$ cat config.mk
export PLATFORM = ihp-sg13g2
export DESIGN_NAME = hazard_ctrl_flat
export DESIGN_NICKNAME = d
export VERILOG_FILES = /design/src/rtl/hazard_ctrl_if.sv /design/src/rtl/hazard_ctrl.sv /design/src/flat_wrapper.sv
export SDC_FILE = /design/constraint.sdc
export NUM_CORES = 1
export LEC_CHECK = 0
export ABC_AREA = 1
export BUFFER_PORTS_ARGS = -buffer_cell sg13g2_buf_2
export CORE_ASPECT_RATIO = 1.2
export CORE_MARGIN = 20
export CORE_UTILIZATION = 61
export CTS_CLUSTER_DIAMETER = 50
export DETAILED_ROUTE_END_ITERATION = 8
export PLACE_DENSITY = 0.86
export SLEW_MARGIN = 15
export SYNTH_ARGS = -nofsm -noshare
export SYNTH_HDL_FRONTEND = slang
export SYNTH_HIERARCHICAL = 1
export SYNTH_SLANG_ARGS = --single-unit
$ cat constraint.sdc
create_clock -name clk -period 1.9 [get_ports clk]
set_input_delay 0.38 -clock clk [delete_from_list [all_inputs] [get_ports clk]]
set_output_delay 0.38 -clock clk [all_outputs]
set_load 0.05 [all_outputs]
$ cat src/rtl/hazard_ctrl_if.sv
// Decode/memory-side handshake bundle for hazard_ctrl: decoded operand info
// in, interlock/bypass controls out.
interface hazard_ctrl_if #(
    parameter int REG_ADDR_W = 5,
    parameter int NUM_BYP    = 3,
    parameter int SEL_W      = $clog2(NUM_BYP + 1)
);
    logic                  dec_valid;
    logic [REG_ADDR_W-1:0] dec_ra_addr;
    logic [REG_ADDR_W-1:0] dec_rb_addr;
    logic                  dec_ra_used;
    logic                  dec_rb_used;
    logic [REG_ADDR_W-1:0] dec_rc_addr;
    logic                  dec_we;
    logic                  dec_is_load;
    logic                  dec_branch_taken;
    logic                  mem_op;
    logic                  mem_ready;
    logic                  stall;
    logic                  bubble;
    logic                  flush;
    logic                  freeze;
    logic [SEL_W-1:0]      ra_sel;
    logic [SEL_W-1:0]      rb_sel;

    modport master (
        output dec_valid, dec_ra_addr, dec_rb_addr, dec_ra_used, dec_rb_used,
               dec_rc_addr, dec_we, dec_is_load, dec_branch_taken, mem_op, mem_ready,
        input  stall, bubble, flush, freeze, ra_sel, rb_sel
    );

    modport slave (
        input  dec_valid, dec_ra_addr, dec_rb_addr, dec_ra_used, dec_rb_used,
               dec_rc_addr, dec_we, dec_is_load, dec_branch_taken, mem_op, mem_ready,
        output stall, bubble, flush, freeze, ra_sel, rb_sel
    );
endinterface

$ cat src/rtl/hazard_ctrl.sv
// Beta pipeline interlock/bypass controller: scoreboard of in-flight writers,
// per-operand bypass select, load-use stall and memory-wait freeze.
// Optional HAZARD_PERF_EN adds saturating stall/freeze event counters.
module hazard_ctrl_opmatch #(
    parameter int REG_ADDR_W = 5,
    parameter int NUM_BYP    = 3,
    parameter int LD_STAGE   = 2,
    parameter int SEL_W      = $clog2(NUM_BYP + 1)
) (
    input  logic                               en,
    input  logic [REG_ADDR_W-1:0]              src,
    input  logic [NUM_BYP-1:0]                 sb_live,
    input  logic [NUM_BYP-1:0][REG_ADDR_W-1:0] sb_rc,
    input  logic [NUM_BYP-1:0]                 sb_ld,
    output logic [SEL_W-1:0]                   sel,
    output logic                               hazard
);
    localparam logic [REG_ADDR_W-1:0] ZERO_REG = '1;

    // Scan oldest to youngest so the youngest matching writer wins.
    always_comb begin
        sel    = '0;
        hazard = 1'b0;
        if (en && src != ZERO_REG) begin
            for (int i = NUM_BYP - 1; i >= 0; i--) begin
                if (sb_live[i] && sb_rc[i] == src) begin
                    hazard = sb_ld[i] && (i < LD_STAGE);
                    sel    = (sb_ld[i] && (i < LD_STAGE)) ? '0 : SEL_W'(i + 1);
                end
            end
        end
    end
endmodule

module hazard_ctrl #(
    parameter int REG_ADDR_W = 5,
    parameter int NUM_BYP    = 3,
    parameter int LD_STAGE   = 2,
    parameter int SEL_W      = $clog2(NUM_BYP + 1)
) (
    input logic          clk,
    input logic          rst,
    hazard_ctrl_if.slave bus
`ifdef HAZARD_PERF_EN
    ,
    output logic [31:0]  stall_cnt,
    output logic [31:0]  freeze_cnt
`endif
);
    typedef struct packed {
        logic                  valid;
        logic                  we;
        logic [REG_ADDR_W-1:0] rc;
        logic                  is_load;
    } sb_entry_t;

    sb_entry_t [NUM_BYP-1:0]                 sb;
    logic      [NUM_BYP-1:0]                 sb_live;
    logic      [NUM_BYP-1:0][REG_ADDR_W-1:0] sb_rc;
    logic      [NUM_BYP-1:0]                 sb_ld;

    logic      [1:0][REG_ADDR_W-1:0]         src_addr;
    logic      [1:0]                         src_en;
    logic      [1:0][SEL_W-1:0]              src_sel;
    logic      [1:0]                         src_haz;
    logic                                    stall;
    logic                                    freeze;

    for (genvar g = 0; g < NUM_BYP; g++) begin : g_sb
        assign sb_live[g] = sb[g].valid & sb[g].we;
        assign sb_rc[g]   = sb[g].rc;
        assign sb_ld[g]   = sb[g].is_load;
    end

    assign src_addr = {bus.dec_rb_addr, bus.dec_ra_addr};
    assign src_en   = {bus.dec_rb_used & bus.dec_valid, bus.dec_ra_used & bus.dec_valid};

    for (genvar g = 0; g < 2; g++) begin : g_op
        hazard_ctrl_opmatch #(
            .REG_ADDR_W (REG_ADDR_W),
            .NUM_BYP    (NUM_BYP),
            .LD_STAGE   (LD_STAGE),
            .SEL_W      (SEL_W)
        ) u_match (
            .en      (src_en[g]),
            .src     (src_addr[g]),
            .sb_live (sb_live),
            .sb_rc   (sb_rc),
            .sb_ld   (sb_ld),
            .sel     (src_sel[g]),
            .hazard  (src_haz[g])
        );
    end

    assign freeze     = bus.mem_op & ~bus.mem_ready;
    assign stall      = (|src_haz) & ~freeze;
    assign bus.freeze = freeze;
    assign bus.stall  = stall;
    assign bus.bubble = stall;
    assign bus.flush  = bus.dec_branch_taken & bus.dec_valid & ~stall & ~freeze;
    assign bus.ra_sel = src_sel[0];
    assign bus.rb_sel = src_sel[1];

    // A stalled decode leaves a bubble in entry 0 while older entries advance.
    always_ff @(posedge clk or negedge rst) begin
        if (!rst) begin
            sb <= '0;
        end else if (!freeze) begin
            for (int i = 1; i < NUM_BYP; i++) sb[i] <= sb[i-1];
            if (stall || !bus.dec_valid)
                sb[0] <= '0;
            else
                sb[0] <= '{valid: 1'b1, we: bus.dec_we, rc: bus.dec_rc_addr,
                           is_load: bus.dec_is_load};
        end
    end

`ifdef HAZARD_PERF_EN
    always_ff @(posedge clk or negedge rst) begin
        if (!rst) begin
            stall_cnt  <= '0;
            freeze_cnt <= '0;
        end else begin
            if (stall && stall_cnt != '1)    stall_cnt  <= stall_cnt + 32'd1;
            if (freeze && freeze_cnt != '1)  freeze_cnt <= freeze_cnt + 32'd1;
        end
    end
`endif
endmodule

$ cat src/flat_wrapper.sv
// flat-port wrapper written by rule: the top's interface ports become plain ports
module hazard_ctrl_flat 
#(
    parameter int REG_ADDR_W = 5,
    parameter int NUM_BYP    = 3,
    parameter int LD_STAGE   = 2,
    parameter int SEL_W      = $clog2(NUM_BYP + 1)
)
  (clk, rst, bus_dec_valid, bus_dec_ra_addr, bus_dec_rb_addr, bus_dec_ra_used, bus_dec_rb_used, bus_dec_rc_addr, bus_dec_we, bus_dec_is_load, bus_dec_branch_taken, bus_mem_op, bus_mem_ready, bus_stall, bus_bubble, bus_flush, bus_freeze, bus_ra_sel, bus_rb_sel);
  hazard_ctrl_if #(.REG_ADDR_W(REG_ADDR_W), .NUM_BYP(NUM_BYP), .SEL_W(SEL_W)) bus_i ();
  input logic clk;
  input logic rst;
  input wire logic [$bits(bus_i.dec_valid)-1:0] bus_dec_valid;
  input wire logic [$bits(bus_i.dec_ra_addr)-1:0] bus_dec_ra_addr;
  input wire logic [$bits(bus_i.dec_rb_addr)-1:0] bus_dec_rb_addr;
  input wire logic [$bits(bus_i.dec_ra_used)-1:0] bus_dec_ra_used;
  input wire logic [$bits(bus_i.dec_rb_used)-1:0] bus_dec_rb_used;
  input wire logic [$bits(bus_i.dec_rc_addr)-1:0] bus_dec_rc_addr;
  input wire logic [$bits(bus_i.dec_we)-1:0] bus_dec_we;
  input wire logic [$bits(bus_i.dec_is_load)-1:0] bus_dec_is_load;
  input wire logic [$bits(bus_i.dec_branch_taken)-1:0] bus_dec_branch_taken;
  input wire logic [$bits(bus_i.mem_op)-1:0] bus_mem_op;
  input wire logic [$bits(bus_i.mem_ready)-1:0] bus_mem_ready;
  output wire logic [$bits(bus_i.stall)-1:0] bus_stall;
  output wire logic [$bits(bus_i.bubble)-1:0] bus_bubble;
  output wire logic [$bits(bus_i.flush)-1:0] bus_flush;
  output wire logic [$bits(bus_i.freeze)-1:0] bus_freeze;
  output wire logic [$bits(bus_i.ra_sel)-1:0] bus_ra_sel;
  output wire logic [$bits(bus_i.rb_sel)-1:0] bus_rb_sel;
  assign bus_i.dec_valid = bus_dec_valid;
  assign bus_i.dec_ra_addr = bus_dec_ra_addr;
  assign bus_i.dec_rb_addr = bus_dec_rb_addr;
  assign bus_i.dec_ra_used = bus_dec_ra_used;
  assign bus_i.dec_rb_used = bus_dec_rb_used;
  assign bus_i.dec_rc_addr = bus_dec_rc_addr;
  assign bus_i.dec_we = bus_dec_we;
  assign bus_i.dec_is_load = bus_dec_is_load;
  assign bus_i.dec_branch_taken = bus_dec_branch_taken;
  assign bus_i.mem_op = bus_mem_op;
  assign bus_i.mem_ready = bus_mem_ready;
  assign bus_stall = bus_i.stall;
  assign bus_bubble = bus_i.bubble;
  assign bus_flush = bus_i.flush;
  assign bus_freeze = bus_i.freeze;
  assign bus_ra_sel = bus_i.ra_sel;
  assign bus_rb_sel = bus_i.rb_sel;
  hazard_ctrl #(.REG_ADDR_W(REG_ADDR_W), .NUM_BYP(NUM_BYP), .LD_STAGE(LD_STAGE), .SEL_W(SEL_W)) u_core (.clk(clk), .rst(rst), .bus(bus_i));
endmodule
### Word level (Yosys, flattened, before mapping)

Index checks and enable logic that the tools add are counted.
Widths: inputs -> output; s select.

| word-level totals | value |
|---|---|
| output and inout bits | 8 |
| bits in registers | 23 |
| word-level logic and storage cells | 60 |

| operators by class | value |
|---|---|
| multiplexer cells | 17 |
| equal/unequal tests | 8 |
| reductions and logical operators | 11 |
| bitwise gates (word level) | 13 |

Operators by type and width:

| cell | number |
|---|---|
| $eq 5x5->1 | 6 |
| $mux 2 | 9 |
| $and 1x1->1 | 10 |
| $ne 5x5->1 const B | 2 |
| $logic_and 1x1->1 | 8 |
| $mux 8 | 1 |
| $mux 1 | 7 |
| $not 1->1 | 3 |
| $reduce_or 2->1 | 1 |
| $logic_not 1->1 | 1 |
| $logic_or 1x1->1 | 1 |

### Longest topological paths before layout

Gate-level depths: netlist of run 1.

| logic depth | value |
|---|---|
| depth after elaboration | 10 |
| gate-level depth with buffers | 11 |
| gate-level depth less buffers | 11 |

### By module

The synthesis of run 1 kept the hierarchy.

Modules (own cells, without submodules):

| module | sequential area each (µm²) | area each (µm²) | cells each | times used |
|---|---|---|---|---|
| hazard_ctrl | 1175.7 | 1926.9 | 111 | 1 |
| hazard_ctrl_opmatch | 0.0 | 580.6 | 64 | 2 |

### Least setup slack after synthesis of run 1

OpenSTA, ideal clock, no wires.

| timing | value |
|---|---|
| path kind | input to output |
| start | input bus_dec_ra_addr[1] |
| end | output bus_stall |
| arrival | 1.532 ns |
| cell stages on the path | 9 |
| path buffers | 1 |
| setup slack | -0.012 ns |
| cell sequence | xor2_1 > nor2_2 > nand3_1 > inv_2 > nand2_2 > a21oi_2 > nor2_1 > nor2_1 > buf_1 |

| between the ends | value |
|---|---|
| longest elaborated chain between the ends | 7 |
| elaborated cells between the ends (all ways) | 11 |
| those cells by class | eq/ne (3); mux (3); bitwise (1); reduce/logical (4) |

Ends and longest elaborated chain:

| what | line | text |
|---|---|---|
| start, declared | flat_wrapper.sv:14 | `input wire logic [$bits(bus_i.dec_ra_addr)-1:0] bus_dec_ra_addr;` |
| $eq 5x5->1 | hazard_ctrl.sv:26 | `if (sb_live[i] && sb_rc[i] == src) begin` |
| $logic_and 1x1->1 | hazard_ctrl.sv:26 |  |
| $mux 1 (2 in series) | hazard_ctrl.sv:26 |  |
| $mux 1 (*) | hazard_ctrl.sv:24 | `if (en && src != ZERO_REG) begin` |
| via u_core.src_haz[0] | hazard_ctrl.sv:65 | `logic [1:0] src_haz;` |
| $reduce_or 2->1 (*) | hazard_ctrl.sv:96 | `assign stall = (\|src_haz) & ~freeze;` |
| $and 1x1->1 (*) | hazard_ctrl.sv:96 |  |
| end, declared | flat_wrapper.sv:24 | `output wire logic [$bits(bus_i.stall)-1:0] bus_stall;` |

Mark *: on every way through the listed nets, which the timed path passes. The rest lies on a longest branch.

### Worst setup path after layout of run 1

| timing | value |
|---|---|
| start | register u_core/sb[4] (netlist name) |
| end | output bus_flush |

| between the ends | value |
|---|---|
| longest elaborated chain between the ends | 9 |
| elaborated cells between the ends (all ways) | 13 |
| those cells by class | eq/ne (2); mux (4); bitwise (4); reduce/logical (3) |

Ends and longest elaborated chain:

| what | line | text |
|---|---|---|
| start, declared | hazard_ctrl.sv:57 | `sb_entry_t [NUM_BYP-1:0] sb;` |
| $eq 5x5->1 | hazard_ctrl.sv:26 |  |
| $logic_and 1x1->1 | hazard_ctrl.sv:26 |  |
| $mux 1 | hazard_ctrl.sv:26 |  |
| $mux 1 | hazard_ctrl.sv:24 |  |
| via u_core.src_haz[0] | hazard_ctrl.sv:65 |  |
| $reduce_or 2->1 | hazard_ctrl.sv:96 |  |
| $and 1x1->1 | hazard_ctrl.sv:96 |  |
| $not 1->1 | hazard_ctrl.sv:100 | `assign bus.flush = bus.dec_branch_taken & bus.dec_valid & ~stall & ~freeze;` |
| $and 1x1->1 (2 in series) | hazard_ctrl.sv:100 |  |
| end, declared | flat_wrapper.sv:26 | `output wire logic [$bits(bus_i.flush)-1:0] bus_flush;` |

The timed path passes the listed nets, and every way through them passes these cells.

==> results of run 1 <==
==> stage by stage <==
step,util [%],instance area (um^2),hold slack [ns],instances
after floorplan,-,3030,0.276,236
after global placement,71.2,3260,0.288,272
after CTS,72.9,3340,0.313,278
after detailed placement,71.2,3260,0.299,272
final,73.2,3360,0.309,280
after global routing,73.2,3360,0.329,280
==> power breakdown <==
group	internal, uW	switching, uW	total [uW]
combinational	73.0	95.0	168
sequential	703	28.7	732
clock	98.6	106	204
==> per-layer routing <==
layer   vias up  wire (um)
Metal1      833          -
Metal2      628       3130
Metal3       36       2160
Metal4        0        170
Metal5        -          0
==> worst max-delay path by stage <==
| stage | from | to | cells after the start |
|---|---|---|---|
| 2_1_floorplan | bus_dec_ra_addr[1] | bus_stall | 9 |
| 3_3_place_gp | bus_dec_ra_addr[1] | bus_flush | 10 |
| 3_5_place_dp | bus_dec_rb_addr[1] | bus_flush | 10 |
| 4_1_cts | bus_dec_rb_addr[1] | bus_flush | 10 |
| 5_1_grt | u_core/sb[2] | bus_flush | 11 |
| 6_report | u_core/sb[4] | bus_flush | 12 |
==> worst min-delay path: stages, from the launching register on <==
cell,delay [ns]
dfrbpq_1,0.18
inv_1,0.04
o21ai_1,0.06
==> cell type report <==
cell class / count / area [um^2] / area share (%)
Clock inverter: 1 / 5.44 / 0.162
Clock buffer: 5 / 72.6 / 2.16
Inverter: 40 / 232 / 6.92
Multi-Input combinational cell: 167 / 1540 / 45.9
Timing Repair Buffer: 44 / 377 / 11.2
Sequential cell: 23 / 1130 / 33.6
==> repair_timing <==
action                                  in CTS  in global routing
hold buffers                                 0                  0
gates resized for setup                      0                  0
endpoints found under the setup margin       0                  1
setup buffers                                0                  2
==> flow_summary.ini, run 1 <==
[run_status]
outcome = finished clean

[clocking]
cts.clk_slew.worst_paths_ns = 0.04
numCtsBuffers = 5
cts_max_level = 2
root_buffer = buf_4
clkSinkCount = 23
cts_max_path_buffers = 2
cts_tree = built
clock_latency_ns = 0.20

[power_and_ir_drop]
power_density_nw_per_um2 = 329
ir_worst_vdd_v = 0.00335
total_power_uw = 1100
p_leak_uw = 0.0904

[worst_hold_path]
hold_path.class = reg2reg
min_to = u_core/sb[23]
min_path_cells = 2
hp-start = u_core/sb[23]

[synth]
yosysWarnings = 6
netlist_area_um2 = 3020
synth.net_count = 261
syn_area_per_cell_um2 = 12.8
synthCells = 236

[grt]
grt_pass1_wl_mm = 8.53
antenna_found_initial = 0
grt_remaining_overflow = 0
grt_pass1_vias = 1391
use_metal3_pct = 8.88
grt-busiest-layer = Metal2
globalRoutemetal2Util_pct = 18.0
metal4_usage_pct = 0
grt_max_degree = 9
grtUsageTotal_pct = 6.44

[timing]
tns_ns = 0
slew_headroom_pct = 91.2
final.period_utilization_pct = 92.0
hold_viol_final = 0
period_minus_slack_ns = 1.75
drv_fanout = 0
slew_viol_final = 0
finalSetupViolations = 0
rsz0062_at_grt = false
max_freq_mhz = 572
fin_skew_ns = 0.00262
tightestPinTransition_ns = 0.221
fin_ws_ns = 0.151

[final_layout]
antennaDiodeCount = 0
top_regs = u_core/sb x23
largest_register_ffs = 23
drive_above_1_share_pct = 23.2
nNetsFinal = 306
final_common_cell = nand2_1
top_register = u_core/sb
final_cell_mix = nand2_1 (51), inv_1 (33), buf_2 (32)
syn2layout_area_growth_pct = 11.0
fill_cells = 242

[critical_path]
cp_common_cell = nand2_2
worstReg2RegEnd = u_core/sb[4]
slowest_stage = dfrbpq_1
crit_buf_inv = 4
r2r-start = u_core/sb[4]
path_class = reg2out
rrSetupSlack_ns = 0.55
path_delay_family = simple AND/OR/NAND/NOR gates
critPathCaptureType = output pin
rr_worst_depth = 12
arrival_ns = 1.37
max_stage_delay_ns = 0.25
required_ns = 1.52
start_kind = register
crit_path_cell_trace = inv_1 -> o21ai_1 -> nor2_1 -> nand3_1 -> buf_1 -> inv_2 -> nand2_2 -> a21oi_2 -> nor3_2 -> nand2_2 -> nor2b_2 -> buf_2
cp_max_fo = 6

[floorplanning]
coreArea_um2 = 4580
die_area_um2 = 12200
rows = 19
ioPinCount = 33
taps = 0
start_util_pct = 65.9
die_y_um = 117
die_x_um = 104

[detailed_routing]
first_pass_iters = 4
wl_per_cell_um = 19.5
drcViolationCount = 0
vias = 1497
drt-total-wl_mm = 5.46
antenna_left = 0
via_per_inst = 5.35
drtIter0Drc = 98

[placement]
portBuffers = 32
hpwl_mm = 4.56
place_ws_ns = 0.117
place_congestion = 0.493

[flow_run]
max_cap_violations = 0
Power figures use the tool's default switching activity.
==> inputs of run 2 (changes only) <==
Settings changed: CORE_UTILIZATION 61 to 57, PLACE_DENSITY 0.86 to 0.81.
Clock period 1.9 ns to 1.8 ns, I/O delays scaled along.
==> run 2 against run 1 <==
Against the previous run:
- first-iteration DRC count shrank 18%
- cell area increased by 1.2%
- sequential power rose by 6.1%
- cell count unchanged
- global-route usage up 0.094 points
- largest cell class unchanged
- non-clock buffer count stayed put
- count of clock-buffer cells in the layout unchanged
- worst hold slack about the same
- critical path depth decreased by 1
- sequential share of layout area is 0.13 points lower
- critical endpoint unchanged
==> flow_summary.ini, run 2 (same netlist as run 1, synthesis figures left out) <==
[critical_path]
arrival_ns = 1.33
critPathCaptureType = output pin
cp_max_fo = 4
required_ns = 1.44
path_class = in2out
start_kind = input port

[timing]
fin_skew_ns = 0.00337
finalSetupViolations = 0
period_minus_slack_ns = 1.69
drv_fanout = 0
tightestPinTransition_ns = 0.176
hold_viol_final = 0
slew_headroom_pct = 93.0
fin_ws_ns = 0.108
max_freq_mhz = 591
final.period_utilization_pct = 94.0
slew_viol_final = 0
whs_ns = 0.309

[detailed_routing]
drt-total-wl_mm = 5.55
wl_per_cell_um = 19.8
via_per_inst = 5.36
highest_layer = Metal4
drtIter0Drc = 80
vias = 1500
wl_metal4_um = 202
metal3_length_mm = 2.23
drcViolationCount = 0
first_pass_iters = 4
wirelength_metal2_mm = 3.12
antenna_left = 0

[placement]
hpwl_mm = 4.68
place_congestion = 0.492
dp.cells = 274
portBuffers = 32
place_ws_ns = 0.0513

[grt]
grt_pass1_wl_mm = 8.97
antenna_found_initial = 0
grt_remaining_overflow = 0
grt_max_degree = 9
grt_pass1_vias = 1496
grtUsageTotal_pct = 6.53

[power_and_ir_drop]
p_leak_uw = 0.111
power_density_nw_per_um2 = 344
ir_worst_vdd_v = 0.00268
total_power_uw = 1170

[worst_hold_path]
hold_path.class = reg2reg

[final_layout]
syn2layout_area_growth_pct = 12.4
final_cell_mix = nand2_1 (50), inv_1 (32), buf_2 (29)
final_util_pct = 67.8
final_common_cell = nand2_1
top_register = u_core/sb
antennaDiodeCount = 0
stdcell_count = 280
top_regs = u_core/sb x23
drive_above_1_share_pct = 25.7
largest_register_ffs = 23
nNetsFinal = 306

[floorplanning]
rows = 20
die_area_um2 = 12800
start_util_pct = 60.4
coreArea_um2 = 5010
die_x_um = 106
ioPinCount = 33
die_y_um = 120
taps = 0

[clocking]
cts_max_path_buffers = 2
clock_latency_ns = 0.19
cts_max_level = 2
cts_tree = built
numCtsBuffers = 5
cts.clk_slew.worst_paths_ns = 0.04
clkSinkCount = 23
root_buffer = buf_4
hold_buffers = 0

[flow_run]
max_cap_violations = 0

[run_status]
outcome = finished clean
[run 2: cell count changes in the layout (fill, tap and decap cells not counted)]
cell      before  now
buf_2         32   29
buf_4          5    7
buf_8          0    1
dfrbpq_1      23   18
dfrbpq_2       0    5
inv_1         33   32
inv_2          8    9
nand2_1       51   50
nand2_2        3    4
[run 2: worst paths after layout]
kind | endpoint | cells past startpoint | startpoint | slack [ns]
max in group asynchronous | u_core/sb[13] | 2 | rst | 1.15
worst min register to register | u_core/sb[14] | 2 | u_core/sb[6] | 0.31
worst max register to register | u_core/sb[4] | 11 | u_core/sb[6] | 0.49
worst min-delay path | u_core/sb[14] | 2 | u_core/sb[6] | 0.31
min in group asynchronous | u_core/sb[7] | 1 | rst | 0.41
worst max-delay path | bus_flush | 11 | bus_dec_ra_addr[2] | 0.11
[run 2: repair_timing]
item	4_1_cts	5_1_grt
endpoints found under the setup margin	0	3
gates resized for setup	0	11
setup buffers	0	0
endpoints found under the hold margin	0	0
[run 2: power breakdown]
part / internal [uW] / switching, uW / total, uW
sequential: 745 / 32.3 / 777
combinational: 79.6 / 99.7 / 179
clock: 104 / 106 / 211
total: 929 / 238 / 1170
[run 2: through the flow]
step,area [um^2],TNS (ns)
final,3400,0
after global routing,3400,-0.00455
after CTS,3360,0
after detailed placement,3280,0
after global placement,3280,0
after floorplan,3030,0
[run 2: critical path: stages]
cell     delay [ns]
buf_2          0.08
inv_2          0.05
o21ai_1        0.07
nor2_1         0.07
nand3_1        0.16
nand2_1        0.08
a21oi_2        0.07
nor3_2         0.14
nand2_2        0.08
nor2b_2        0.07
buf_8          0.10
[run 2: cell type report]
| class | count | area (um^2) |
|---|---|---|
| Clock inverter | 1 | 5.44 |
| Fill cell | 299 | 1610 |
| Inverter | 40 | 234 |
| Timing Repair Buffer | 44 | 403 |
| Sequential cell | 23 | 1140 |
| Multi-Input combinational cell | 167 | 1550 |
| Clock buffer | 5 | 72.6 |
[run 2: routing by layer]
metal / GRT usage (%) / vias up
Metal1: - / 836
Metal3: 9.33 / 39
Metal4: 0.0768 / 0
Metal5: 0 / -
Metal2: 17.7 / 625
==> inputs of run 3 (changes only) <==
Settings changed: CORE_UTILIZATION 57 to 45, PLACE_DENSITY 0.81 to 0.66.
==> run 3 against run 2 <==
Against the previous run:
- core utilization down 15 points
- worst hold slack lost 0.0078 ns
- total power rose by 0.35%
- die area grew 17%
- critical endpoint unchanged
==> flow_summary.ini, run 3 (same netlist as run 1, synthesis figures left out) <==
[timing]
period_minus_slack_ns = 1.70
hold_viol_final = 0
tightestPinTransition_ns = 0.239
finalSetupViolations = 0
fin_ws_ns = 0.101
max_freq_mhz = 588
final.period_utilization_pct = 94.4
drv_fanout = 0
slew_headroom_pct = 90.5
slew_viol_final = 0
tns_ns = 0
fin_skew_ns = 0.00177

[floorplanning]
taps = 0
die_y_um = 130
coreArea_um2 = 6470
start_util_pct = 46.7
rows = 23
die_x_um = 115
die_area_um2 = 14900
ioPinCount = 33

[detailed_routing]
first_pass_iters = 4
via_per_inst = 5.43
drcViolationCount = 0
antenna_left = 0
wl_per_cell_um = 21.0
vias = 1543
wirelength_metal2_mm = 3.34
wl_metal4_um = 215
drtIter0Drc = 81
metal3_length_mm = 2.38
drt-total-wl_mm = 5.95

[clocking]
numCtsBuffers = 5
clkSinkCount = 23
clock_latency_ns = 0.19
cts_max_level = 2
cts_max_path_buffers = 2
root_buffer = buf_4
cts_tree = built
cts.clk_slew.worst_paths_ns = 0.04

[final_layout]
final_common_cell = nand2_1
antennaDiodeCount = 0
drive_above_1_share_pct = 25.4
top_register = u_core/sb
top_regs = u_core/sb x23
largest_register_ffs = 23
nNetsFinal = 310
final_cell_mix = nand2_1 (50), inv_1 (32), buf_2 (30)
final_util_pct = 52.9
stdcell_count = 284
syn2layout_area_growth_pct = 13.1

[power_and_ir_drop]
total_power_uw = 1170
ir_worst_vdd_v = 0.00790
power_density_nw_per_um2 = 343
p_leak_uw = 0.200

[worst_hold_path]
hp-start = u_core/sb[23]
hold_path.class = reg2reg

[grt]
grtUsageTotal_pct = 5.78
grt_remaining_overflow = 0
grt_max_degree = 9
grt_pass1_wl_mm = 9.41
grt_pass1_vias = 1471
antenna_found_initial = 0

[critical_path]
critPathCaptureType = output pin
path_class = in2out
start_kind = input port
crit_start = bus_dec_ra_addr[3]
required_ns = 1.44
arrival_ns = 1.34
r2r-start = u_core/sb[1]
cp_max_fo = 5

[run_status]
outcome = finished clean

[placement]
place_congestion = 0.500
hpwl_mm = 4.91
portBuffers = 32
dp.cells = 273
place_ws_ns = 0.0784

[flow_run]
max_cap_violations = 0
## run 3: cell types whose count changed in the layout (fill, tap and decap cells not counted), sizes merged
cell / delta
buf: +4
## run 3: metal layers
layer	track usage, %	vias up	share of wire (%)
Metal1	-	843	-
Metal2	15.2	660	56
Metal3	8.50	38	40
Metal4	0	2	3.6
Metal5	0	-	0.37
## run 3: layout make-up
cell class                 instances  area (um^2)
clock buffer                       5         72.6
clock inverter                     1         5.44
fill                             416         3050
inverter                          40          234
multi-input combinational        167         1550
sequential                        23         1140
timing repair buffer              48          426
## run 3: worst max-delay path: stages
cell     delay (ns)
buf_2          0.09
o21ai_1        0.11
nor2_1         0.09
nand3_1        0.17
nand2_2        0.08
a21oi_2        0.07
nor3_2         0.11
nand2_2        0.09
nor2b_2        0.07
buf_8          0.10
## run 3: repair_timing
item                       4_1_cts  5_1_grt
setup buffers                    0        5
hold buffers                     0        0
setup endpoints to repair        0        3
resized for setup                0       10
hold endpoints to repair         0        0
## run 3: per-stage QoR
| step | hold WS, ns | instance area (um^2) |
|---|---|---|
| 4_1_cts | 0.304 | 3350 |
| 2_1_floorplan | 0.276 | 3030 |
| 5_1_grt | 0.320 | 3420 |
| 3_5_place_dp | 0.289 | 3270 |
| 3_3_place_gp | 0.291 | 3270 |
| 6_report | 0.301 | 3420 |
## run 3: power by group
group	switching, uW	total (uW)	internal [uW]
logic	101	182	80.6
registers	32.1	777	745
clock network	108	212	104
## run 3: worst paths after layout
path | end | slack [ns] | cells past startpoint
min in group asynchronous | u_core/sb[6] | 0.38 | 1
setup reg to reg | u_core/sb[2] | 0.48 | 11
max in group asynchronous | u_core/sb[4] | 1.11 | 2
setup / recovery | bus_flush | 0.10 | 10
hold / removal | u_core/sb[23] | 0.30 | 2
hold reg to reg | u_core/sb[23] | 0.30 | 2
